### src/rtl/expr_seq_pkg.sv
// Shared types, default widths and the result fold for the expression vector sequencer.
package expr_seq_pkg;

   localparam int unsigned AW_DEF = 30;
   localparam int unsigned YW_DEF = 90;
   localparam int unsigned SW     = 32;
   localparam int unsigned CW     = 4;
   localparam int unsigned IW     = 16;

   localparam logic [SW-1:0] SIG_SEED_DEF = 32'hFFFF_FFFF;
   localparam logic [SW-1:0] SIG_POLY_DEF = 32'h04C1_1DB7;

   typedef enum logic [1:0] {S_IDLE, S_SETTLE, S_HOLD, S_DONE} state_t;

   // Reduce a 90-bit datapath result to one 32-bit MISR input word.
   function automatic logic [SW-1:0] sig_fold(input logic [YW_DEF-1:0] y);
      return y[31:0] ^ y[63:32] ^ {6'b0, y[89:64]};
   endfunction

endpackage

### src/rtl/expr_seq_misr.sv
// 32-bit MISR: seed load at batch start, one shift/XOR step per captured result.
module expr_seq_misr
   import expr_seq_pkg::*;
#(
   parameter logic [SW-1:0] SEED = SIG_SEED_DEF,
   parameter logic [SW-1:0] POLY = SIG_POLY_DEF
) (
   input  logic          clk,
   input  logic          rst_n,
   input  logic          seed_load,
   input  logic          upd_en,
   input  logic [SW-1:0] din,
   output logic [SW-1:0] sig
);

   // Signature register; seed load wins over update.
   always_ff @(posedge clk or negedge rst_n) begin
      if (!rst_n) begin
         sig <= SEED;
      end else if (seed_load) begin
         sig <= SEED;
      end else if (upd_en) begin
         sig <= {sig[SW-2:0], 1'b0} ^ (sig[SW-1] ? POLY : '0) ^ din;
      end
   end

endmodule

### src/rtl/expr_vector_sequencer.sv
// Drives operand vectors into an expression datapath, waits SETTLE cycles,
// captures y onto a valid/ready stream and folds it into a batch signature.
// Optional signature compare ports: define EXPR_SEQ_SIGCHK_EN.
module expr_vector_sequencer
   import expr_seq_pkg::*;
#(
   parameter int unsigned AW       = AW_DEF,
   parameter int unsigned YW       = YW_DEF,
   parameter int unsigned SETTLE   = 1,
   parameter logic [31:0] SIG_SEED = SIG_SEED_DEF,
   parameter logic [31:0] SIG_POLY = SIG_POLY_DEF
) (
   input  logic          clk,
   input  logic          rst_n,
   input  logic          in_valid,
   output logic          in_ready,
   input  logic [AW-1:0] in_a,
   input  logic [AW-1:0] in_b,
   input  logic          in_last,
   output logic [AW-1:0] op_a,
   output logic [AW-1:0] op_b,
   input  logic [YW-1:0] y_in,
   output logic          res_valid,
   input  logic          res_ready,
   output logic [YW-1:0] res_y,
   output logic [IW-1:0] res_idx,
   output logic          sig_valid,
   output logic [31:0]   sig
`ifdef EXPR_SEQ_SIGCHK_EN
   ,
   input  logic [31:0]   exp_sig,
   output logic          sig_match,
   output logic          sig_fail
`endif
);

   state_t          state, state_n;
   logic [CW-1:0]   cnt;
   logic            last_q;
   logic            batch_start;
   logic            accept_c, capture_c, release_c, finish_c;
   logic [SW-1:0]   fold_c;

   assign fold_c = sig_fold(y_in);

   // State register.
   always_ff @(posedge clk or negedge rst_n) begin
      if (!rst_n) state <= S_IDLE;
      else        state <= state_n;
   end

   // Next state and per-cycle event strobes.
   always_comb begin
      state_n   = state;
      accept_c  = 1'b0;
      capture_c = 1'b0;
      release_c = 1'b0;
      finish_c  = 1'b0;
      case (state)
         S_IDLE: begin
            if (in_valid) begin
               accept_c = 1'b1;
               state_n  = S_SETTLE;
            end
         end
         S_SETTLE: begin
            if (cnt == '0) begin
               capture_c = 1'b1;
               state_n   = S_HOLD;
            end
         end
         S_HOLD: begin
            if (res_valid && res_ready) begin
               release_c = 1'b1;
               state_n   = last_q ? S_DONE : S_IDLE;
            end
         end
         S_DONE: begin
            finish_c = 1'b1;
            state_n  = S_IDLE;
         end
         default: state_n = S_IDLE;
      endcase
   end

   // Operand, result, index and handshake registers.
   always_ff @(posedge clk or negedge rst_n) begin
      if (!rst_n) begin
         in_ready    <= 1'b1;
         sig_valid   <= 1'b0;
         op_a        <= '0;
         op_b        <= '0;
         last_q      <= 1'b0;
         cnt         <= '0;
         batch_start <= 1'b1;
         res_valid   <= 1'b0;
         res_y       <= '0;
         res_idx     <= '0;
      end else begin
         in_ready  <= (state_n == S_IDLE);
         sig_valid <= (state_n == S_DONE);
         if (accept_c) begin
            op_a   <= in_a;
            op_b   <= in_b;
            last_q <= in_last;
            cnt    <= CW'(SETTLE - 1);
            if (batch_start) begin
               res_idx     <= '0;
               batch_start <= 1'b0;
            end
         end else if (state == S_SETTLE) begin
            cnt <= cnt - CW'(1);
         end
         if (capture_c) begin
            res_y     <= y_in;
            res_valid <= 1'b1;
         end
         if (release_c) begin
            res_valid <= 1'b0;
            res_idx   <= res_idx + IW'(1);
         end
         if (finish_c) batch_start <= 1'b1;
      end
   end

   // Batch signature: reseeded at the first vector of each batch.
   expr_seq_misr #(
      .SEED (SIG_SEED),
      .POLY (SIG_POLY)
   ) u_misr (
      .clk       (clk),
      .rst_n     (rst_n),
      .seed_load (accept_c & batch_start),
      .upd_en    (capture_c),
      .din       (fold_c),
      .sig       (sig)
   );

`ifdef EXPR_SEQ_SIGCHK_EN
   // Sticky compare flags, cleared when the next batch starts.
   always_ff @(posedge clk or negedge rst_n) begin
      if (!rst_n) begin
         sig_match <= 1'b0;
         sig_fail  <= 1'b0;
      end else if (finish_c) begin
         sig_match <= (sig == exp_sig);
         sig_fail  <= (sig != exp_sig);
      end else if (accept_c && batch_start) begin
         sig_match <= 1'b0;
         sig_fail  <= 1'b0;
      end
   end
`endif

endmodule

### config.mk
export PLATFORM = ihp-sg13g2
export DESIGN_NAME = expr_vector_sequencer
export DESIGN_NICKNAME = d
export VERILOG_FILES = /design/src/rtl/expr_seq_pkg.sv /design/src/rtl/expr_seq_misr.sv /design/src/rtl/expr_vector_sequencer.sv
export SDC_FILE = /design/constraint.sdc
export NUM_CORES = 1
export LEC_CHECK = 0
export BUFFER_PORTS_ARGS = -buffer_cell sg13g2_buf_2
export CAP_MARGIN = 20
export CORE_MARGIN = 35
export CORE_UTILIZATION = 29
export CTS_BUF_LIST = sg13g2_buf_8 sg13g2_buf_16
export CTS_CLUSTER_SIZE = 4
export DETAILED_ROUTE_END_ITERATION = 6
export PLACE_DENSITY_LB_ADDON = 0.1
export SKIP_CTS_REPAIR_TIMING = 1
export SLEW_MARGIN = 20
export SYNTH_ARGS = -nofsm -noshare
export SYNTH_HDL_FRONTEND = slang
export SYNTH_SLANG_ARGS = --single-unit
### constraint.sdc
create_clock -name clk -period 1.6 [get_ports clk]
set_clock_uncertainty 0.2 [all_clocks]
set_input_delay 0.16 -clock clk [delete_from_list [all_inputs] [get_ports clk]]
set_output_delay 0.16 -clock clk [all_outputs]
set_load 0.005 [all_outputs]
==> summary.txt, run 1 <==
STA
  – Final Hold Viols: 0
  – Setup TNS Final: 0 ns
  – Crit path time final: 1.42 ns
  – # setup viols final: 0
  – Slew at the pin closest to its max-slew limit: 0.299 ns
  – Fmax: 706 MHz
  – Unrepaired setup endpoints after global routing: no
  – Crit share post-route: 0.885
  – Final slew viol count: 0
  – Fin Hold WS: 0.0563 ns
  – Max transition margin: 0.881
  – Final WS setup: 0.184 ns
  – Pins over their fanout limit: 0

Floorplanning
  – N_taps: 0
  – Die height: 310 µm
  – Die width: 310 µm
  – Core Area: 0.0561 mm²
  – I/O pin count: 356
  – Starting Density: 0.298
  – Die area: 0.0961 mm²
  – Row cnt: 62

Cells and area
  – Inserted Diodes: 0
  – Final core utilization: 0.460
  – Cell area after layout: 0.0258 mm²
  – Share of cells above drive strength 1: 0.337
  – Area Growth Syn to Fin: 54.6%
  – Final Non-Filler Cells: 1358
  – Nets: 1510
  – Filler Cells Inserted: 3167

Clock tree
  – Reg clk slew, reported paths: 0.02 ns
  – H-tree depth: 3
  – CTS Sinks: 209
  – CTS tree: built
  – CTS root buffer: buf_8
  – Worst skew pair latency: 0.32 ns
  – TritonCTS Buffers: 62
  – Clock Path Buffers: 3

Routing
  – Routed vias: 7363
  – WL per Instance: 36.6 µm
  – DRT Metal2 WL: 24400 µm
  – Iteration-0 DRC Markers: 273
  – First drt pass iteration count: 4
  – Drt total wl: 49700 µm
  – Metal3 Routed Length: 25000 µm
  – Final ANT Viol Nets: 0
  – Detail Route Metal4 WL: 234 µm
  – Post-DR vias/cell: 5.42
  – DRC: 0

Run status
  – Status: finished, final reports clean

Global route
  – Total gr overflow: 0
  – Initial antenna violation count: 0
  – First-pass GRT wire length: 66000 µm
  – Total GRT Usage: 0.0626
  – Vias in the first global route: 7649
  – Largest net degree at the start of global routing: 9

Place
  – Post-DP Area: 0.0205 mm²
  – Setup WS pre-CTS: 0.162 ns
  – Port buffer count: 355
  – Placed cell count: 1137
  – DP Wirelength: 39800 µm
  – Gp weighted congestion: 0.597

Yosys
  – Synth top area share: 0.613
  – Synthesized area: 0.0167 mm²
  – Post-Synthesis Cells: 712
  – Syn_nets: 867
  – Post-synthesis register bit count: 209
  – Post-synthesis area per instance: 23.5 µm²
  – Post-synth cell types: 28
  – Synth area leader: dfrbpq_1
  – Synth Warn #: 1
  – Synth top area cells: dfrbpq_1, mux2_1, xnor2_1, nand3_1, o21ai_1
  – Sequential share of the synthesized area: 0.613

Worst setup path
  – Crit path kind: reg -> reg
  – Critical Path RT: 1.60 ns
  – Worst setup EP type: flip-flop
  – CP startpoint kind: flip-flop
  – Worst Path Arrival: 1.41 ns
  – Crit path max fanout: 8

Job
  – Max Cap Violations: 0

Power
  – Seq pwr share: 0.449
  – Switching power total: 5.74 mW
  – Clk network pwr share: 0.294
  – Lkg Pwr: 2150 nW
  – Worst VDD drop: 12.2 mV
  – Internal power: 19.7 mW
  – Pwr Total: 25.5 mW
  – Switch share: 0.225
  – Power density over the cells: 987 mW/mm²
  – Combinational share of power: 0.257

Min path
  – Worst hold path type: in -> reg
[cells in the final DEF (no fill, tap or decap), drive strengths merged, types with 5 or more instances in the layout]
cell type    Yosys  routed
a21o             5       5
dlygate4sd3      0     154
nor4             7       7
nor3             5       5
mux2           160     160
a21oi            5       5
nand2           10      10
nand4            5       5
xnor2          104     104
dfrbpq         209     209
nor2            15      15
inv             47      49
buf             40     530
nand3           40      40
o21ai           38      38
[layer usage]
layer / global-route usage / vias to the layer above / share of wire
Metal5: 0 / - / 0.000040
Metal4: 0 / 2 / 0.0047
Metal3: 0.119 / 45 / 0.50
Metal2: 0.132 / 3431 / 0.49
Metal1: - / 3885 / -
[layout make-up]
cell class                      count  area, µm²  area share
Sequential cell                   209      10200       0.396
Timing Repair Buffer              619       6740       0.261
Multi-Input combinational cell    416       5830       0.226
Clock buffer                       65       2750       0.107
Inverter                           47        256     0.00991
Clock inverter                      2       12.7    0.000492
[state kept, by name, summed over array words and instances (netlist names)]
signal,cells
state,2
cnt,4
res_y,90
in_ready,1
res_valid,1
batch_start,1
sig_valid,1
op_b,30
u_misr.sig,32
op_a,30
last_q,1
res_idx,16
[path summary, 6_finish.rpt]
path,from,to,slack [ns],depth (start not counted)
setup / recovery,state[0]$_DFF_PN0_,last_q$_DFFE_PN0P_,0.18,4
hold reg to reg,u_misr.sig[27]$_DFFE_PN1P_,u_misr.sig[27]$_DFFE_PN1P_,0.09,2
hold / removal,res_ready,res_idx[7]$_DFFE_PN0P_,0.06,6
max in group asynchronous,rst_n,op_b[27]$_DFFE_PN0P_,0.43,5
setup reg to reg,state[0]$_DFF_PN0_,last_q$_DFFE_PN0P_,0.18,4
min in group asynchronous,rst_n,res_y[46]$_DFFE_PN0P_,0.29,3
[worst max-delay path: stages (launching register included)]
cell and delay [ns]:
dfrbpq_1 0.24, nor2_1 0.17, and2_1 0.15, mux2_1 0.16
dlygate4sd3_1 0.38
[power groups by stage]
stage	combinational (mW)	sequential [mW]	clock (mW)
3_5_place_dp	6.47	11.5	0
2_1_floorplan	3.23	11.3	0
3_3_place_gp	6.47	11.5	0
4_1_cts	6.47	11.5	7.57
5_1_grt	7.23	11.7	7.79
6_report	6.56	11.4	7.49
[cell families (layout without fill, tap and decap cells)]
| logic type | Yosys count | after routing | share of synthesized area |
|---|---|---|---|
| xor gates and xnor gates | 105 | 105 | 0.0912 |
| AOI/OAI and AO/OA | 50 | 50 | 0.0285 |
| DFF | 209 | 209 | 0.613 |
| and+or+nand+nor | 101 | 101 | 0.0555 |
| buffers and inverters | 87 | 733 | 0.0381 |
| muxes | 160 | 160 | 0.174 |
[cells in the mapped netlist]
cell type / instances
inv_1: 47
nand3_1: 40
nand2b_2: 1
a22oi_1: 2
nor3_1: 5
or4_1: 1
nand2_1: 10
and4_1: 1
a21o_1: 5
xor2_1: 1
buf_1: 26
mux2_1: 160
nor2_1: 15
o21ai_1: 38
dfrbpq_1: 209
nor2b_1: 3
buf_8: 2
buf_2: 11
and3_1: 2
nand4_1: 5
and2_1: 4
nor4_1: 6
nand2b_1: 3
buf_16: 1
a21oi_1: 5
xnor2_1: 104
or2_1: 4
nor4_2: 1
Note: power is estimated with default switching activity, not from simulation.
==> run 2, diff against run 1 <==
--- a/config.mk
+++ b/config.mk
@@ -13,6 +13,7 @@
 export CTS_CLUSTER_SIZE = 4
 export DETAILED_ROUTE_END_ITERATION = 6
 export PLACE_DENSITY_LB_ADDON = 0.1
+export SETUP_SLACK_MARGIN = 0.3
 export SKIP_CTS_REPAIR_TIMING = 1
 export SLEW_MARGIN = 20
 export SYNTH_ARGS = -nofsm -noshare
==> summary.txt, run 2 (same netlist as run 1, synthesis figures left out) <==
Clock tree
  – Worst skew pair latency: 0.33 ns (was 0.32 ns)
  – Reg clk slew, reported paths: 0.02 ns (about the same)
  – CTS tree: built (unchanged)
  – CTS Sinks: 209 (unchanged)
  – H-tree depth: 3 (unchanged)
  – Clock Path Buffers: 3 (unchanged)
  – CTS root buffer: buf_8 (unchanged)
  – TritonCTS Buffers: 62 (unchanged)

Worst setup path
  – CP max stage delay: 0.19 ns (was 0.38 ns)
  – CP startpoint kind: flip-flop (unchanged)
  – Worst setup EP type: flip-flop (unchanged)
  – Critical Path RT: 1.61 ns (was 1.60 ns)
  – Worst Setup EP: res_idx[9]$_DFFE_PN0P_ (was last_q$_DFFE_PN0P_)
  – Crit path max fanout: 7 (was 8)
  – Reg2Reg Setup Slack: 0.29 ns (was 0.18 ns)
  – Slowest stage cell on the critical path: dfrbpq_2 (was dlygate4sd3_1)
  – Critical Path, Cell by Cell: nand4_1 > buf_2 > nor4_2 > buf_2 > nand4_1 > mux2_1 (was nor2_1 > and2_1 > mux2_1 > dlygate4sd3_1)
  – Worst Path Arrival: 1.32 ns (was 1.41 ns)
  – R2R Path Start: res_idx[4]$_DFFE_PN0P_ (was state[0]$_DFF_PN0_)
  – Reg2Reg Capture Point: res_idx[9]$_DFFE_PN0P_ (was last_q$_DFFE_PN0P_)
  – R2R cell count: 6 (was 4)
  – Crit path kind: reg -> reg (unchanged)
  – Worst setup path startpoint: res_idx[4]$_DFFE_PN0P_ (was state[0]$_DFF_PN0_)

Floorplanning
  – Core Area: 0.0561 mm² (unchanged)
  – Row cnt: 62 (unchanged)
  – Die height: 310 µm (unchanged)
  – Die width: 310 µm (unchanged)
  – N_taps: 0 (unchanged)
  – Starting Density: 0.298 (unchanged)
  – I/O pin count: 356 (unchanged)
  – Die area: 0.0961 mm² (unchanged)

Global route
  – First-pass GRT wire length: 66900 µm (was 66000 µm)
  – Total gr overflow: 0 (unchanged)
  – Largest net degree at the start of global routing: 9 (unchanged)
  – Vias in the first global route: 7648 (was 7649)
  – Total GRT Usage: 0.0636 (was 0.0626)
  – Initial antenna violation count: 0 (unchanged)

Routing
  – Iteration-0 DRC Markers: 260 (was 273)
  – Routed vias: 7334 (was 7363)
  – Post-DR vias/cell: 5.33 (was 5.42)
  – Final ANT Viol Nets: 0 (unchanged)
  – DRC: 0 (unchanged)
  – Drt total wl: 50600 µm (was 49700 µm)
  – WL per Instance: 36.8 µm (was 36.6 µm)
  – First drt pass iteration count: 4 (unchanged)

Place
  – Port buffer count: 355 (unchanged)
  – DP Wirelength: 40300 µm (was 39800 µm)
  – Gp weighted congestion: 0.595 (was 0.597)

STA
  – Slew at the pin closest to its max-slew limit: 0.313 ns (was 0.299 ns)
  – Crit share post-route: 0.816 (was 0.885)
  – Pins over their fanout limit: 0 (unchanged)
  – Crit path time final: 1.31 ns (was 1.42 ns)
  – Max transition margin: 0.875 (was 0.881)
  – Unrepaired setup endpoints after global routing: yes (was no)
  – Setup TNS Final: 0 ns (unchanged)
  – Fmax: 766 MHz (was 706 MHz)
  – Final slew viol count: 0 (unchanged)
  – # setup viols final: 0 (unchanged)
  – Final Hold Viols: 0 (unchanged)

Cells and area
  – Largest register FFs: 90 (unchanged)
  – Area Growth Syn to Fin: 57.0% (was 54.6%)
  – Nets: 1517 (was 1510)
  – Reg with most FFs: res_y (unchanged)
  – Most common cell after layout, fill and taps aside: buf_2 (unchanged)
  – Final core utilization: 0.467 (was 0.460)
  – Share of cells above drive strength 1: 0.360 (was 0.337)
  – Inserted Diodes: 0 (unchanged)
  – Filler Cells Inserted: 3159 (was 3167)
  – Commonest cells after routing, fill and taps aside: buf_2, dfrbpq_1, mux2_1 (unchanged)
  – Top flop regs: res_y x90, u_misr.sig x32 (unchanged)

Power
  – Pwr Total: 25.9 mW (was 25.5 mW)
  – Power density over the cells: 987 mW/mm² (about the same)
  – Lkg Pwr: 2130 nW (was 2150 nW)
  – Worst VDD drop: 30.6 mV (was 12.2 mV)

Min path
  – Worst hold path type: in -> async (was in -> reg)

Run status
  – Status: finished, final reports clean (unchanged)

Job
  – Max Cap Violations: 0 (unchanged)
-- run 2: changes by cell type in the layout (fill, tap and decap cells not counted), moves of 2 or more --
| cell | delta |
|---|---|
| buf_1 | -15 |
| buf_2 | +2 |
| buf_4 | +11 |
| buf_8 | +11 |
| dfrbpq_1 | -9 |
| dfrbpq_2 | +9 |
| dlygate4sd3_1 | -2 |
| inv_1 | +11 |
-- run 2: worst min path at each step --
stage,from,to,slack (ns),cells past startpoint
4_1_cts,in_b[23],op_b[23]$_DFFE_PN0P_,-0.21,2
2_1_floorplan,rst_n,batch_start$_DFFE_PN1P_,0.06,0
5_1_grt,rst_n,res_y[56]$_DFFE_PN0P_,0.003,2
6_report,rst_n,res_y[56]$_DFFE_PN0P_,0.01,2
3_3_place_gp,u_misr.sig[29]$_DFFE_PN1P_,u_misr.sig[29]$_DFFE_PN1P_,0.08,2
3_5_place_dp,u_misr.sig[29]$_DFFE_PN1P_,u_misr.sig[29]$_DFFE_PN1P_,0.08,2
-- run 2: per-layer routing --
metal,global-route usage,vias up,routed length (µm)
Metal1,-,3902,-
Metal4,0,0,144
Metal3,0.117,28,24700
Metal2,0.139,3404,25700
Metal5,0,-,0
-- run 2: layout make-up --
cell class / instances / area, µm² / share of cell area
sequential: 209 / 10300 / 0.391
timing repair buffer: 626 / 7030 / 0.268
multi-input combinational: 416 / 5860 / 0.223
clock buffer: 65 / 2750 / 0.105
inverter: 47 / 256 / 0.00975
clock inverter: 13 / 72.6 / 0.00277
-- run 2: worst max-delay path: cells and delay by family (launching register included) --
| family | cells | cell delay, ns |
|---|---|---|
| simple gates | 3 | 0.38 |
| buf+inv | 2 | 0.27 |
| flops | 1 | 0.19 |
| mux | 1 | 0.15 |
-- run 2: power breakdown --
group	internal, mW	switching, mW	total, mW
Sequential	10.5	0.956	11.5
Clock	5.47	2.10	7.57
Combinational	4.05	2.79	6.84
Total	20.0	5.85	25.9
-- run 2: per-stage QoR --
step / std cells / area [µm²] / hold WS, ns / worst slack, ns
global placement: 1129 / 20500 / 0.0770 / 0.179
floorplan: 712 / 16700 / 0.0570 / 0.296
CTS: 1207 / 23300 / -0.215 / 0.0712
global route: 1376 / 26200 / 0.00340 / 0.246
finish: 1376 / 26200 / 0.0113 / 0.294
detailed placement: 1129 / 20500 / 0.0799 / 0.160
